--- config.mk ---
export PLATFORM = ihp-sg13g2
export DESIGN_NAME = pipe_reg_chain
export DESIGN_NICKNAME = d
export VERILOG_FILES = /design/src/rtl/pipe_reg_chain_pkg.sv /design/src/rtl/pipe_reg_chain_stage.sv /design/src/rtl/pipe_reg_chain.sv
export SDC_FILE = /design/constraint.sdc
export NUM_CORES = 1
export LEC_CHECK = 0
export BUFFER_PORTS_ARGS = -buffer_cell sg13g2_buf_2
export CAP_MARGIN = 10
export CORE_AREA = 18 18 124 127
export CTS_CLUSTER_DIAMETER = 200
export DETAILED_ROUTE_END_ITERATION = 12
export DIE_AREA = 0 0 142 145
export MAX_ROUTING_LAYER = Metal4
export PLACE_DENSITY = 0.74
export SKIP_LAST_GASP = 1
export SLEW_MARGIN = 10
export SYNTH_ARGS = -nofsm -noshare
export SYNTH_HDL_FRONTEND = slang
export SYNTH_SLANG_ARGS = --single-unit
--- constraint.sdc ---
create_clock -name clk -period 1.3 [get_ports clk]
set_clock_uncertainty 0.05 [all_clocks]
set_input_delay 0.26 -clock clk [delete_from_list [all_inputs] [get_ports clk]]
set_output_delay 0.26 -clock clk [all_outputs]
set_load 0.05 [all_outputs]
--- src/rtl/pipe_reg_chain_pkg.sv ---
// Shared constants and helpers for the pipe_reg_chain elastic pipeline.
package pipe_reg_chain_pkg;

  localparam int DEFAULT_WIDTH = 32;
  localparam int DEFAULT_DEPTH = 2;

  // Occupancy counter must represent 0..DEPTH inclusive.
  function automatic int occ_width(input int depth);
    return $clog2(depth + 1);
  endfunction

endpackage

--- src/rtl/pipe_reg_chain_stage.sv ---
// pipe_reg_stage: one elastic register stage with valid/ready on both sides.
// Data only moves on load, so a stalled word stays stable.
module pipe_reg_stage
  import pipe_reg_chain_pkg::*;
#(
  parameter int WIDTH = DEFAULT_WIDTH
) (
  input  logic             clk,
  input  logic             reset,
  input  logic             flush_i,
  input  logic             in_valid_i,
  output logic             in_ready_o,
  input  logic [WIDTH-1:0] in_data_i,
  output logic             out_valid_o,
  input  logic             out_ready_i,
  output logic [WIDTH-1:0] out_data_o
);

  logic             valid_q, valid_d;
  logic [WIDTH-1:0] data_q, data_d;
  logic             load;

  // An empty stage accepts regardless of downstream, which collapses bubbles.
  assign in_ready_o  = !valid_q || out_ready_i;
  assign load        = in_valid_i && in_ready_o && !flush_i;
  assign out_valid_o = valid_q;
  assign out_data_o  = data_q;

  always_comb begin
    valid_d = valid_q;
    data_d  = data_q;
    if (flush_i) begin
      valid_d = 1'b0;
    end else if (load) begin
      valid_d = 1'b1;
      data_d  = in_data_i;
    end else if (out_ready_i) begin
      valid_d = 1'b0;
    end
  end

  always_ff @(posedge clk) begin
    if (reset) begin
      valid_q <= 1'b0;
      data_q  <= '0;
    end else begin
      valid_q <= valid_d;
      data_q  <= data_d;
    end
  end

endmodule

--- src/rtl/pipe_reg_chain.sv ---
// pipe_reg_chain: DEPTH elastic stages with synchronous flush.
// Define PIPE_REG_CHAIN_OCC_EN to add the registered occupancy port.
module pipe_reg_chain
  import pipe_reg_chain_pkg::*;
#(
  parameter int WIDTH = DEFAULT_WIDTH,
  parameter int DEPTH = DEFAULT_DEPTH
) (
  input  logic                        clk,
  input  logic                        reset,
  input  logic                        flush,
  input  logic                        in_valid,
  output logic                        in_ready,
  input  logic [WIDTH-1:0]            in_data,
  output logic                        out_valid,
  input  logic                        out_ready,
  output logic [WIDTH-1:0]            out_data
`ifdef PIPE_REG_CHAIN_OCC_EN
  ,
  output logic [occ_width(DEPTH)-1:0] occupancy
`endif
);

  for (genvar gi = 0; gi < DEPTH; gi++) begin : g_stage
    logic             vld_in, rdy_in, vld_out, rdy_out;
    logic [WIDTH-1:0] dat_in, dat_out;

    if (gi == 0) begin : g_head
      assign vld_in = in_valid;
      assign dat_in = in_data;
    end else begin : g_link
      assign vld_in = g_stage[gi-1].vld_out;
      assign dat_in = g_stage[gi-1].dat_out;
    end

    // Backward ready chain: combinational from out_ready to in_ready.
    if (gi == DEPTH - 1) begin : g_tail
      assign rdy_out = out_ready;
    end else begin : g_next
      assign rdy_out = g_stage[gi+1].rdy_in;
    end

    pipe_reg_stage #(.WIDTH(WIDTH)) u_stage (
      .clk         (clk),
      .reset       (reset),
      .flush_i     (flush),
      .in_valid_i  (vld_in),
      .in_ready_o  (rdy_in),
      .in_data_i   (dat_in),
      .out_valid_o (vld_out),
      .out_ready_i (rdy_out),
      .out_data_o  (dat_out)
    );
  end

  // Flush blocks transfers on both sides during its cycle.
  assign in_ready  = g_stage[0].rdy_in && !flush;
  assign out_valid = g_stage[DEPTH-1].vld_out && !flush;
  assign out_data  = g_stage[DEPTH-1].dat_out;

`ifdef PIPE_REG_CHAIN_OCC_EN
  localparam int OCC_W = occ_width(DEPTH);

  logic [OCC_W-1:0] occ_q, occ_d;
  logic             in_xfer, out_xfer;

  assign in_xfer   = in_valid && in_ready;
  assign out_xfer  = out_valid && out_ready;
  assign occupancy = occ_q;

  always_comb begin
    occ_d = occ_q;
    if (flush) begin
      occ_d = '0;
    end else begin
      case ({in_xfer, out_xfer})
        2'b10:   occ_d = occ_q + 1'b1;
        2'b01:   occ_d = occ_q - 1'b1;
        default: occ_d = occ_q;
      endcase
    end
  end

  always_ff @(posedge clk) begin
    if (reset) begin
      occ_q <= '0;
    end else begin
      occ_q <= occ_d;
    end
  end
`else
  // No occupancy tracking in this build.
`endif

endmodule

==> qor_table.md, run 1 <==
| Step | Parameter | Reported |
| --- | --- | --- |
| critical path | Cell with the biggest individual delay on the critical path | sg13g2_dfrbpq_1 |
| sta | Pins over their slew limit | 0 |
| sta | Max Freq | 0.822 GHz |
| sta | Final Critical Period | 1220 ps |
| job | Max-cap violation count | 0 |
| floorplan | Well Taps | 0 |
| drt | Avg Vias per Cell | 5.05 |
| critical path | Gate family responsible for the most delay along the worst path | flip-flops |
| synthesis | Share of the synthesized area in the top cell type | 57.0% |
| synthesis | Cell taking the most area after synthesis | sg13g2_dfrbpq_1 |
| drt | Number of DRC violations after detailed-routing iteration 0 | 72 |
| placed design | Final weighted congestion in routability-driven placement | 0.612 |
| clock tree | Number of instances resized during post-cts repair | 0 |
| placed design | Total half-perimeter wirelength after legalization and detailed placement | 8180 um |
| cells and area | Final #Nets | 511 |
| power and ir drop | Largest vdd supply drop | 13.0 mV |
| critical path | Worst Path Required | 990 ps |
| clock tree | Clock transition at the register clock pins on the worst setup and hold paths after CTS | 30 ps |
| power and ir drop | Combinational fraction of design power | 5.7% |
| floorplan | Count of pins on the block boundary | 71 |
| synthesis | Yosys Warn Count | 1 |
| clock tree | Clock root cell | sg13g2_buf_4 |
| critical path | CP Buf/Inv Count | 1 |
| floorplan | Std-Cell Core Area | 0.0112 mm2 |
| power and ir drop | Static leakage | 280 nW |
| cells and area | Fraction of the core area covered by cells at the end of the flow | 66.0% |
| sta | Fin Hold WS | 54.9 ps |
| clock tree | Number of buffers inserted by hold repair at cts | 0 |
| power and ir drop | Fraction of power consumed by the clock network | 33.4% |
| cells and area | Layout overhead on the synthesized area | 30.0% |
| critical path | Kind of capture point of the worst setup path | output pin |
| cells and area | Cell Count, Final, Fillers Out | 486 |
| drt | Count of vias placed by the detailed router | 2454 |
| critical path | Critical Setup Path Class | flip-flop to output pin |
| sta | Setup violations, final | 0 |
| clock tree | TritonCTS clock tree | built |
| sta | Transition time of the tightest slew-check pin | 248 ps |
| synthesis | Register area share after synthesis | 57.0% |
| drt | Routed len/inst | 21.3 um |
| sta | Number of max-fanout violations in the final report | 1 |
| placed design | Number of I/O port buffers | 70 |
| power and ir drop | Switching part of the total | 15.8% |
| power and ir drop | Overall power consumption | 4.65 mW |
| global route | Overall fraction of global-route tracks in use | 10.0% |
| floorplan | Die Span X | 142 um |
| critical path | WP data arrival | 910 ps |
| synthesis | Top cells by area, synth | sg13g2_dfrbpq_1 57%, sg13g2_nor2b_1 10%, sg13g2_mux2_1 10% |
| floorplan | Starting utilization of the core area | 50.7% |
| sta | Unrepaired setup endpoints after global routing | false |
| sta | Worst slew margin relative to its limit | 90.1% |
| floorplan | Die outline area | 0.0206 mm2 |
| global route | Total gr overflow | 0 |
| placed design | Total instance count after detailed placement | 455 |
| cells and area | Antenna Diode Count | 0 |
| clock tree | Deepest level of the CTS H-tree | 4 |
| power and ir drop | Net switching power | 0.735 mW |
| drt | Total detailed-routing wirelength | 10400 um |
| global route | Maximum number of pins on one net before global-route repair | 17 |
| sta | Sum of negative setup slack | 0 ps |
| synthesis | Average footprint of a synthesized cell | 18.9 um2 |
| critical path | Maximum fanout encountered on the critical timing path | 4 |
| sta | PnR worst setup slack | 83.3 ps |
| critical path | Kind of start point of the critical path | flip-flop |
| sta | Final hold violations | 0 |
| power and ir drop | Power density normalized to cell area | 630 mW/mm2 |
| floorplan | Die height | 145 um |
| drt | TritonRoute pass-1 iters | 4 |
| critical path | CP Cell Sequence | nor2b_2 -> a21oi_1 -> buf_2 |
| sta | Final critical-path share of the clock period | 93.6% |
| clock tree | CTS sink count | 66 |
| drt | Residual DRC count | 0 |
| global route | Antenna violations before repair | 0 |
| global route | Global-route wire length before repair | 16700 um |
| global route | Number of global-route vias before repair | 2710 |
| power and ir drop | Portion of total power attributed to sequential cells | 61.0% |
| clock tree | Setup bufs post-CTS | 0 |
| floorplan | Number of core rows | 28 |
| outcome | Result of the run | complete, but fails checks |
| placed design | Placed inst area | 0.00691 mm2 |
| outcome | Failing checks | fanout limit |
| min path | Hold Crit Class | input pin to flip-flop |
| power and ir drop | Pint | 3.91 mW |
| synthesis | Number of flip-flops and latches in the synthesized netlist | 66 |
| synthesis | Count of cell types in the netlist | 15 |
| drt | Number of nets with antenna violations after detailed routing | 0 |
| clock tree | Total clock buffers created by CTS | 17 |
| clock tree | Maximum buffer depth of the clock tree | 2 |
| cells and area | Post-route design area | 0.00738 mm2 |
| cells and area | Share of post-route cells with drive strength above 1 | 20.6% |
| synthesis | Mapped Cells | 300 |
| placed design | Setup Slack @ Placement | 121 ps |
| synthesis | Synthesized cell area | 0.00567 mm2 |
| critical path | Largest incremental delay on the critical path | 190 ps |
| clock tree | Clock latency at the later pin of the worst-skew pair | 330 ps |
==> synth_stat cells <==
library cell,number
sg13g2_mux2_1,32
sg13g2_tiehi,1
sg13g2_nor3_1,2
sg13g2_a21oi_2,1
sg13g2_nor2_1,1
sg13g2_buf_1,23
sg13g2_dfrbpq_1,66
sg13g2_buf_8,4
sg13g2_o21ai_1,32
sg13g2_nand3_1,32
sg13g2_buf_2,2
sg13g2_nor2b_2,2
sg13g2_nand2b_1,3
sg13g2_nor2b_1,65
sg13g2_a21oi_1,34
==> cells in the final DEF (no fill, tap or decap), types with 3 or more instances in the layout <==
cell type	netlist	layout
sg13g2_buf_2	2	77
sg13g2_dfrbpq_1	66	66
sg13g2_tiehi	1	66
sg13g2_nor2b_1	65	65
sg13g2_buf_1	23	39
sg13g2_a21oi_1	34	34
sg13g2_nand3_1	32	32
sg13g2_o21ai_1	32	32
sg13g2_mux2_1	32	32
sg13g2_buf_8	4	18
sg13g2_inv_1	0	14
sg13g2_nand2b_1	3	3
==> final timing paths <==
kind | start | to | slack [ps] | depth (start not counted)
worst max-delay path | g_stage[1].u_stage.out_valid_o | in_ready | 80 | 3
worst min-delay path | in_valid | g_stage[0].u_stage.out_valid_o | 50 | 3
worst min register to register | g_stage[0].u_stage.out_data_o[4] | g_stage[1].u_stage.out_data_o[4] | 250 | 2
worst max register to register | g_stage[0].u_stage.out_valid_o | g_stage[1].u_stage.out_data_o[14] | 190 | 4
==> kinds of logic (layout without fill, tap and decap cells) <==
kind of cell | count (synthesis) | count (layout) | synth area share [%]
AO/OA/AOI/OAI | 67 | 67 | 10.8
buffers and inverters | 29 | 150 | 4.93
flip-flops | 66 | 66 | 57.0
multiplexers | 32 | 32 | 10.2
other | 1 | 66 | 0.128
AND/OR/NAND/NOR | 105 | 105 | 16.9
==> tightest hold or removal path, cell delays in order <==
cell and delay (ps):
sg13g2_buf_2 60, sg13g2_a21oi_1 40, sg13g2_nor3_1 30
==> final cells by class <==
type                       count  area, um2
multi-input combinational    204       2150
tie                           66        479
timing repair buffer         119       1040
clock inverter                14       76.2
fill                         553       3800
clock buffer                  17        392
sequential                    66       3230
==> flip-flops by register name, indices dropped and copies added, names as in the netlist <==
name,flops
g_stage.u_stage.out_data_o,64
g_stage.u_stage.out_valid_o,2
==> routing by layer <==
layer	routed length, um	track usage, %	up-vias
Metal4	121	0	0
Metal1	-	-	1370
Metal3	4380	11.1	28
Metal5	0	-	-
Metal2	5870	18.6	1056
==> power by group through the flow <==
stage | registers (mW) | clock network, mW | logic [mW]
after global routing | 2.84 | 1.67 | 0.290
after floorplan | 2.86 | 0 | 0.173
after global placement | 2.86 | 0 | 0.256
after detailed placement | 2.86 | 0 | 0.260
final | 2.83 | 1.55 | 0.263
after CTS | 2.83 | 1.58 | 0.262
Note: power is estimated with default switching activity, not from simulation.
==> inputs of run 2 (changes only) <==
--- a/config.mk
+++ b/config.mk
@@ -12,7 +12,7 @@
 export DETAILED_ROUTE_END_ITERATION = 12
 export DIE_AREA = 0 0 142 145
 export MAX_ROUTING_LAYER = Metal4
-export PLACE_DENSITY = 0.74
+export PLACE_DENSITY = 0.77
 export SKIP_LAST_GASP = 1
 export SLEW_MARGIN = 10
 export SYNTH_ARGS = -nofsm -noshare
==> run 2 against run 1 <==
- the flow still finishes with violations (fanout limit)
- global-route usage grew 0.12 points
- worst hold slack lost 1.6 ps
- critical path type unchanged
- combinational power grew 3%
- first-iteration DRC count grew 130%
- worst setup slack gained 39 ps
- largest cell class unchanged
- count of clock-buffer cells in the layout is the same
- fmax grew 3.3%
- die area is the same
- cell count grew 0.82%
==> qor_table.md, run 2 (synthesis results as in run 1) <==
| Step | Parameter | Reported | Delta |
| --- | --- | --- | --- |
| min path | Hold Crit Class | input pin to flip-flop |  |
| critical path | Worst Path Required | 990 ps | about the same |
| critical path | WP data arrival | 870 ps | -40 ps |
| cells and area | Share of post-route cells with drive strength above 1 | 21.2% | +0.65 points |
| critical path | Kind of capture point of the worst setup path | output pin |  |
| cells and area | Layout overhead on the synthesized area | 31.8% |  |
| outcome | Failing checks | fanout limit |  |
| sta | Sum of negative setup slack | 0 ps | unchanged |
| sta | Unrepaired setup endpoints after global routing | false |  |
| outcome | Result of the run | complete, but fails checks |  |
| clock tree | Clock transition at the register clock pins on the worst setup and hold paths after CTS | 30 ps | about the same |
| cells and area | Final #Nets | 515 | +0.78% |
| sta | Transition time of the tightest slew-check pin | 279 ps | +30.5 ps |
| sta | Final critical-path share of the clock period | 90.6% | -3.0 points |
| drt | Number of DRC violations after detailed-routing iteration 0 | 167 | +130% |
| critical path | Maximum fanout encountered on the critical timing path | 3 | -1 |
| floorplan | Die outline area | 0.0206 mm2 | unchanged |
| clock tree | Maximum buffer depth of the clock tree | 2 | unchanged |
| sta | Pins over their slew limit | 0 | unchanged |
| global route | Total gr overflow | 0 | unchanged |
| placed design | Total half-perimeter wirelength after legalization and detailed placement | 8240 um | +0.76% |
| floorplan | Well Taps | 0 | unchanged |
| clock tree | Number of buffers inserted by hold repair at cts | 0 | unchanged |
| critical path | Critical Setup Path Class | flip-flop to output pin |  |
| cells and area | Fraction of the core area covered by cells at the end of the flow | 66.9% | +0.89 points |
| critical path | R2R Setup Slk | 130 ps | -60 ps |
| placed design | Final weighted congestion in routability-driven placement | 0.606 | -0.95% |
| drt | Residual DRC count | 0 | unchanged |
| sta | Final Critical Period | 1180 ps | -38.5 ps |
| drt | Avg Vias per Cell | 5.08 | +0.60% |
| global route | Overall fraction of global-route tracks in use | 10.1% | +0.12 points |
| cells and area | Leading cell types in the layout, fill and taps excluded | 76 x sg13g2_buf_2, 66 x sg13g2_dfrbpq_1, 66 x sg13g2_tiehi |  |
| cells and area | Antenna Diode Count | 0 | unchanged |
| power and ir drop | Power density normalized to cell area | 622 mW/mm2 | -1.2% |
| floorplan | Number of core rows | 28 | unchanged |
| critical path | Kind of start point of the critical path | flip-flop |  |
| cells and area | Post-route design area | 0.00748 mm2 | +1.4% |
| clock tree | CTS sink count | 66 | unchanged |
| sta | Number of max-fanout violations in the final report | 1 | unchanged |
| drt | Number of nets with antenna violations after detailed routing | 0 | unchanged |
| placed design | Placed inst area | 0.00698 mm2 | +1.1% |
| job | Max-cap violation count | 0 | unchanged |
| drt | Total detailed-routing wirelength | 10600 um | +1.7% |
| global route | Global-route wire length before repair | 16700 um | +0.13% |
| floorplan | Std-Cell Core Area | 0.0112 mm2 | unchanged |
| global route | Number of global-route vias before repair | 2619 | -3.4% |
| global route | Antenna violations before repair | 0 | unchanged |
| sta | Worst slew margin relative to its limit | 88.9% | -1.2 points |
| sta | Max Freq | 0.849 GHz | +3.3% |
| cells and area | Most frequent standard cell in the layout excluding fill and tap cells | sg13g2_buf_2 |  |
| clock tree | Setup bufs post-CTS | 0 | unchanged |
| drt | TritonRoute pass-1 iters | 4 | unchanged |
| power and ir drop | Largest vdd supply drop | 12.7 mV | -2.4% |
| drt | Routed len/inst | 21.5 um | +0.89% |
| floorplan | Die Span X | 142 um | unchanged |
| sta | Final hold violations | 0 | unchanged |
| sta | Setup violations, final | 0 | unchanged |
| global route | Maximum number of pins on one net before global-route repair | 17 | unchanged |
| power and ir drop | Static leakage | 272 nW | -2.8% |
| floorplan | Starting utilization of the core area | 50.7% | unchanged |
| clock tree | Number of instances resized during post-cts repair | 0 | unchanged |
| clock tree | Clock root cell | sg13g2_buf_4 |  |
| drt | Count of vias placed by the detailed router | 2489 | +1.4% |
| clock tree | Total clock buffers created by CTS | 17 | unchanged |
| clock tree | TritonCTS clock tree | built |  |
| placed design | Number of I/O port buffers | 70 | unchanged |
| cells and area | Max reg flops | 64 | unchanged |
| floorplan | Count of pins on the block boundary | 71 | unchanged |
| clock tree | Clock latency at the later pin of the worst-skew pair | 330 ps | about the same |
| floorplan | Die height | 145 um | unchanged |
| clock tree | Deepest level of the CTS H-tree | 4 | unchanged |
==> run 2: path summary, 6_finish.rpt <==
kind,endpoint,from,cells past startpoint
max reg2reg,g_stage[1].u_stage.out_data_o[7],g_stage[1].u_stage.out_valid_o,6
min,g_stage[0].u_stage.out_valid_o,flush,2
max,in_ready,g_stage[1].u_stage.out_valid_o,3
min reg2reg,g_stage[1].u_stage.out_data_o[27],g_stage[0].u_stage.out_data_o[27],2
==> run 2: per-layer routing <==
layer | GRT usage (%) | vias to the layer above | wire [um]
Metal1 | - | 1380 | -
Metal2 | 20.2 | 1079 | 6380
Metal5 | - | - | 0
Metal4 | 0 | 0 | 136
Metal3 | 10.2 | 30 | 4030
==> run 2: worst max-delay path, stage by stage (launching register included) <==
cell and delay [ps]:
sg13g2_dfrbpq_1 190, sg13g2_nor2b_2 130, sg13g2_a21oi_1 70, sg13g2_buf_2 150
==> run 2: power by group <==
part           internal, mW  switching, mW
Clock                 0.959          0.589
Combinational         0.144          0.128
Sequential             2.82         0.0173
Total                  3.92          0.735
==> run 2: per-stage QoR <==
stage / setup WS (ps) / total power [mW] / hold slack [ps] / instances
finish: 122 / 4.65 / 53.3 / 490
global placement: 131 / 3.12 / 230 / 454
floorplan: 163 / 3.04 / 226 / 365
CTS: 44.3 / 4.68 / 40.1 / 487
detailed placement: 34.8 / 3.13 / 232 / 456
global route: 44.7 / 4.80 / 40.7 / 490
==> run 2: layout make-up <==
| class | count | area, um2 |
|---|---|---|
| fillers | 558 | 3700 |
| flip-flops and latches | 66 | 3230 |
| multi-input cells | 204 | 2150 |
| repair buffers | 123 | 1140 |
| tie cells | 66 | 479 |
| clock buffers | 17 | 392 |
| clock inverters | 14 | 76.2 |
==> inputs of run 3 (changes only) <==
--- a/config.mk
+++ b/config.mk
@@ -13,6 +13,7 @@
 export DIE_AREA = 0 0 142 145
 export MAX_ROUTING_LAYER = Metal4
 export PLACE_DENSITY = 0.77
+export REMOVE_ABC_BUFFERS = 1
 export SKIP_LAST_GASP = 1
 export SLEW_MARGIN = 10
 export SYNTH_ARGS = -nofsm -noshare
==> run 3 against run 2 <==
- final area fell by 1.4%
- sequential share of layout area rose by 0.60 points
- critical path type unchanged
- worst setup slack got worse by 36 ps
- cell count fell by 1.8%
- clock power barely moved
- combinational power fell by 1%
- critical path depth did not move
- the flow still finishes with violations (fanout limit)
- largest power group unchanged
- wire length fell by 2.2%
==> qor_table.md, run 3 (synthesis results as in run 1) <==
| Step | Parameter | Reported | Delta |
| --- | --- | --- | --- |
| sta | Pins over their slew limit | 0 | unchanged |
| floorplan | Well Taps | 0 | unchanged |
| clock tree | CTS sink count | 66 | unchanged |
| clock tree | Setup bufs post-CTS | 0 | unchanged |
| placed design | Total half-perimeter wirelength after legalization and detailed placement | 8210 um | -0.29% |
| clock tree | Maximum buffer depth of the clock tree | 2 | unchanged |
| cells and area | Layout overhead on the synthesized area | 30.0% |  |
| drt | Count of vias placed by the detailed router | 2418 | -2.9% |
| power and ir drop | Switching part of the total | 15.6% | -0.20 points |
| drt | Residual DRC count | 0 | unchanged |
| critical path | Worst Path Required | 990 ps | about the same |
| critical path | R2R Setup Slk | 180 ps | +50 ps |
| critical path | WP data arrival | 900 ps | +30 ps |
| clock tree | Number of instances resized during post-cts repair | 0 | unchanged |
| cells and area | Combined area of the multi-input logic cells | 0.00215 mm2 | unchanged |
| critical path | Maximum fanout encountered on the critical timing path | 5 | +2 |
| sta | Number of max-fanout violations in the final report | 1 | unchanged |
| critical path | Launch point of the worst reg-to-reg path | g_stage[1].u_stage.out_valid_o |  |
| power and ir drop | Combinational fraction of design power | 5.8% | about the same |
| sta | Transition time of the tightest slew-check pin | 236 ps | -42.7 ps |
| sta | Unrepaired setup endpoints after global routing | false |  |
| clock tree | Clock latency at the later pin of the worst-skew pair | 330 ps | about the same |
| critical path | Kind of capture point of the worst setup path | output pin |  |
| cells and area | Leading cell types in the layout, fill and taps excluded | 70 x sg13g2_buf_2, 66 x sg13g2_dfrbpq_1, 66 x sg13g2_tiehi |  |
| power and ir drop | Fraction of power consumed by the clock network | 33.1% | -0.2 points |
| clock tree | Deepest level of the CTS H-tree | 4 | unchanged |
| global route | Antenna violations before repair | 0 | unchanged |
| sta | Final Critical Period | 1210 ps | +35.8 ps |
| drt | Number of DRC violations after detailed-routing iteration 0 | 119 | -29% |
| cells and area | Max reg flops | 64 | unchanged |
| power and ir drop | Static leakage | 273 nW | +0.38% |
| floorplan | Number of core rows | 28 | unchanged |
| cells and area | Fillers | 587 | +5.2% |
| clock tree | Clock root cell | sg13g2_buf_4 |  |
| global route | Global-route wire length before repair | 16700 um | -0.34% |
| floorplan | Std-Cell Core Area | 0.0112 mm2 | unchanged |
| cells and area | Most frequent standard cell in the layout excluding fill and tap cells | sg13g2_buf_2 |  |
| placed design | Number of I/O port buffers | 70 | unchanged |
| drt | Routed len/inst | 21.4 um | -0.41% |
| global route | Maximum number of pins on one net before global-route repair | 17 | unchanged |
| cells and area | Share of post-route cells with drive strength above 1 | 20.2% | -1.1 points |
| clock tree | Clock transition at the register clock pins on the worst setup and hold paths after CTS | 30 ps | about the same |
| power and ir drop | Largest vdd supply drop | 5.95 mV | -53% |
| floorplan | Die height | 145 um | unchanged |
| cells and area | Antenna Diode Count | 0 | unchanged |
| critical path | Reg2reg path depth | 5 | -1 |
| sta | Fin Hold WS | 61.4 ps | +8.10 ps |
| sta | Worst slew margin relative to its limit | 90.6% | +1.7 points |
| sta | Setup violations, final | 0 | unchanged |
| drt | TritonRoute pass-1 iters | 4 | unchanged |
| outcome | Result of the run | complete, but fails checks |  |
| clock tree | Number of buffers inserted by hold repair at cts | 0 | unchanged |
| critical path | Crit Reg-Reg Endpoint | g_stage[1].u_stage.out_data_o[0] |  |
| sta | Final critical-path share of the clock period | 93.4% | +2.8 points |
| global route | Total gr overflow | 0 | unchanged |
| min path | Cell depth of the worst min-delay path | 2 | unchanged |
| placed design | Placed inst area | 0.00690 mm2 | -1.2% |
| clock tree | TritonCTS clock tree | built |  |
| global route | Number of global-route vias before repair | 2692 | +2.8% |
| floorplan | Starting utilization of the core area | 50.7% | unchanged |
| drt | Number of nets with antenna violations after detailed routing | 0 | unchanged |
| power and ir drop | Pint | 3.92 mW | about the same |
| power and ir drop | Power density normalized to cell area | 629 mW/mm2 | +1.1% |
| power and ir drop | Portion of total power attributed to sequential cells | 61.1% | +0.2 points |
| global route | Overall fraction of global-route tracks in use | 10.0% | -0.12 points |
| min path | Hold Crit Class | input pin to flip-flop |  |
| cells and area | Post-route design area | 0.00737 mm2 | -1.4% |
| drt | Total detailed-routing wirelength | 10300 um | -2.2% |
| floorplan | Count of pins on the block boundary | 71 | unchanged |
| power and ir drop | Net switching power | 0.723 mW | -1.5% |
| sta | Final hold violations | 0 | unchanged |
| min path | End of the worst hold path | g_stage[0].u_stage.out_valid_o |  |
| critical path | Kind of start point of the critical path | flip-flop |  |
| cells and area | Final #Nets | 506 | -1.7% |
| clock tree | Total clock buffers created by CTS | 17 | unchanged |
| placed design | Final weighted congestion in routability-driven placement | 0.610 | +0.61% |
| min path | Worst Min Path Start | flush |  |
| floorplan | Die outline area | 0.0206 mm2 | unchanged |
| drt | Avg Vias per Cell | 5.03 | -1.0% |
| cells and area | Area used by sequential logic in the layout | 0.00323 mm2 | unchanged |
| critical path | Critical Setup Path Class | flip-flop to output pin |  |
| job | Max-cap violation count | 0 | unchanged |
| floorplan | Die Span X | 142 um | unchanged |
| sta | Max Freq | 0.824 GHz | -2.9% |
| outcome | Failing checks | fanout limit |  |
-- run 3: area by class of cell --
class | count | share of cell area [%]
sequential | 66 | 43.8
timing repair buffer | 114 | 14.1
clock buffer | 17 | 5.31
clock inverter | 14 | 1.03
tie | 66 | 6.50
multi-input combinational | 204 | 29.2
-- run 3: power by group through the flow --
stage,logic (mW),clock network [mW],registers [mW]
6_report,0.268,1.54,2.83
4_1_cts,0.265,1.57,2.83
3_5_place_dp,0.264,0,2.86
5_1_grt,0.295,1.68,2.84
3_3_place_gp,0.259,0,2.86
2_1_floorplan,0.140,0,2.86
-- run 3: stage by stage --
step / setup WS [ps] / TNS (ps) / instances / util [%] / power [mW]
after global placement: 142 / 0 / 450 / 61.7 / 3.12
final: 86.0 / 0 / 481 / 66.0 / 4.64
after floorplan: -335 / -10840 / 336 / - / 3.00
after global routing: 12.7 / 0 / 481 / 66.0 / 4.81
after CTS: 40.3 / 0 / 481 / 65.9 / 4.67
after detailed placement: 86.0 / 0 / 450 / 61.7 / 3.13
-- run 3: worst max-delay path, stage by stage (launching register included) --
cell,delay (ps)
sg13g2_dfrbpq_1,190
sg13g2_nor2b_2,160
sg13g2_a21oi_1,100
sg13g2_buf_4,120
-- run 3: how the worst max path moves through the flow --
stage | start | cells after the start | slack (ps) | end
2_1_floorplan | out_ready | 3 | -340 | g_stage[0].u_stage.out_data_o[0]
3_3_place_gp | flush | 5 | 140 | g_stage[1].u_stage.out_data_o[14]
3_5_place_dp | flush | 5 | 90 | g_stage[1].u_stage.out_data_o[27]
4_1_cts | g_stage[1].u_stage.out_valid_o | 3 | 40 | in_ready
5_1_grt | g_stage[1].u_stage.out_valid_o | 3 | 10 | in_ready
6_report | g_stage[1].u_stage.out_valid_o | 3 | 90 | in_ready
-- run 3: metal layers --
metal | vias to the layer above | GRT usage [%] | routed length (um)
Metal5 | - | - | 0
Metal4 | 0 | 0.176 | 118
Metal3 | 28 | 11.0 | 4310
Metal2 | 1028 | 18.6 | 5890
Metal1 | 1362 | - | -
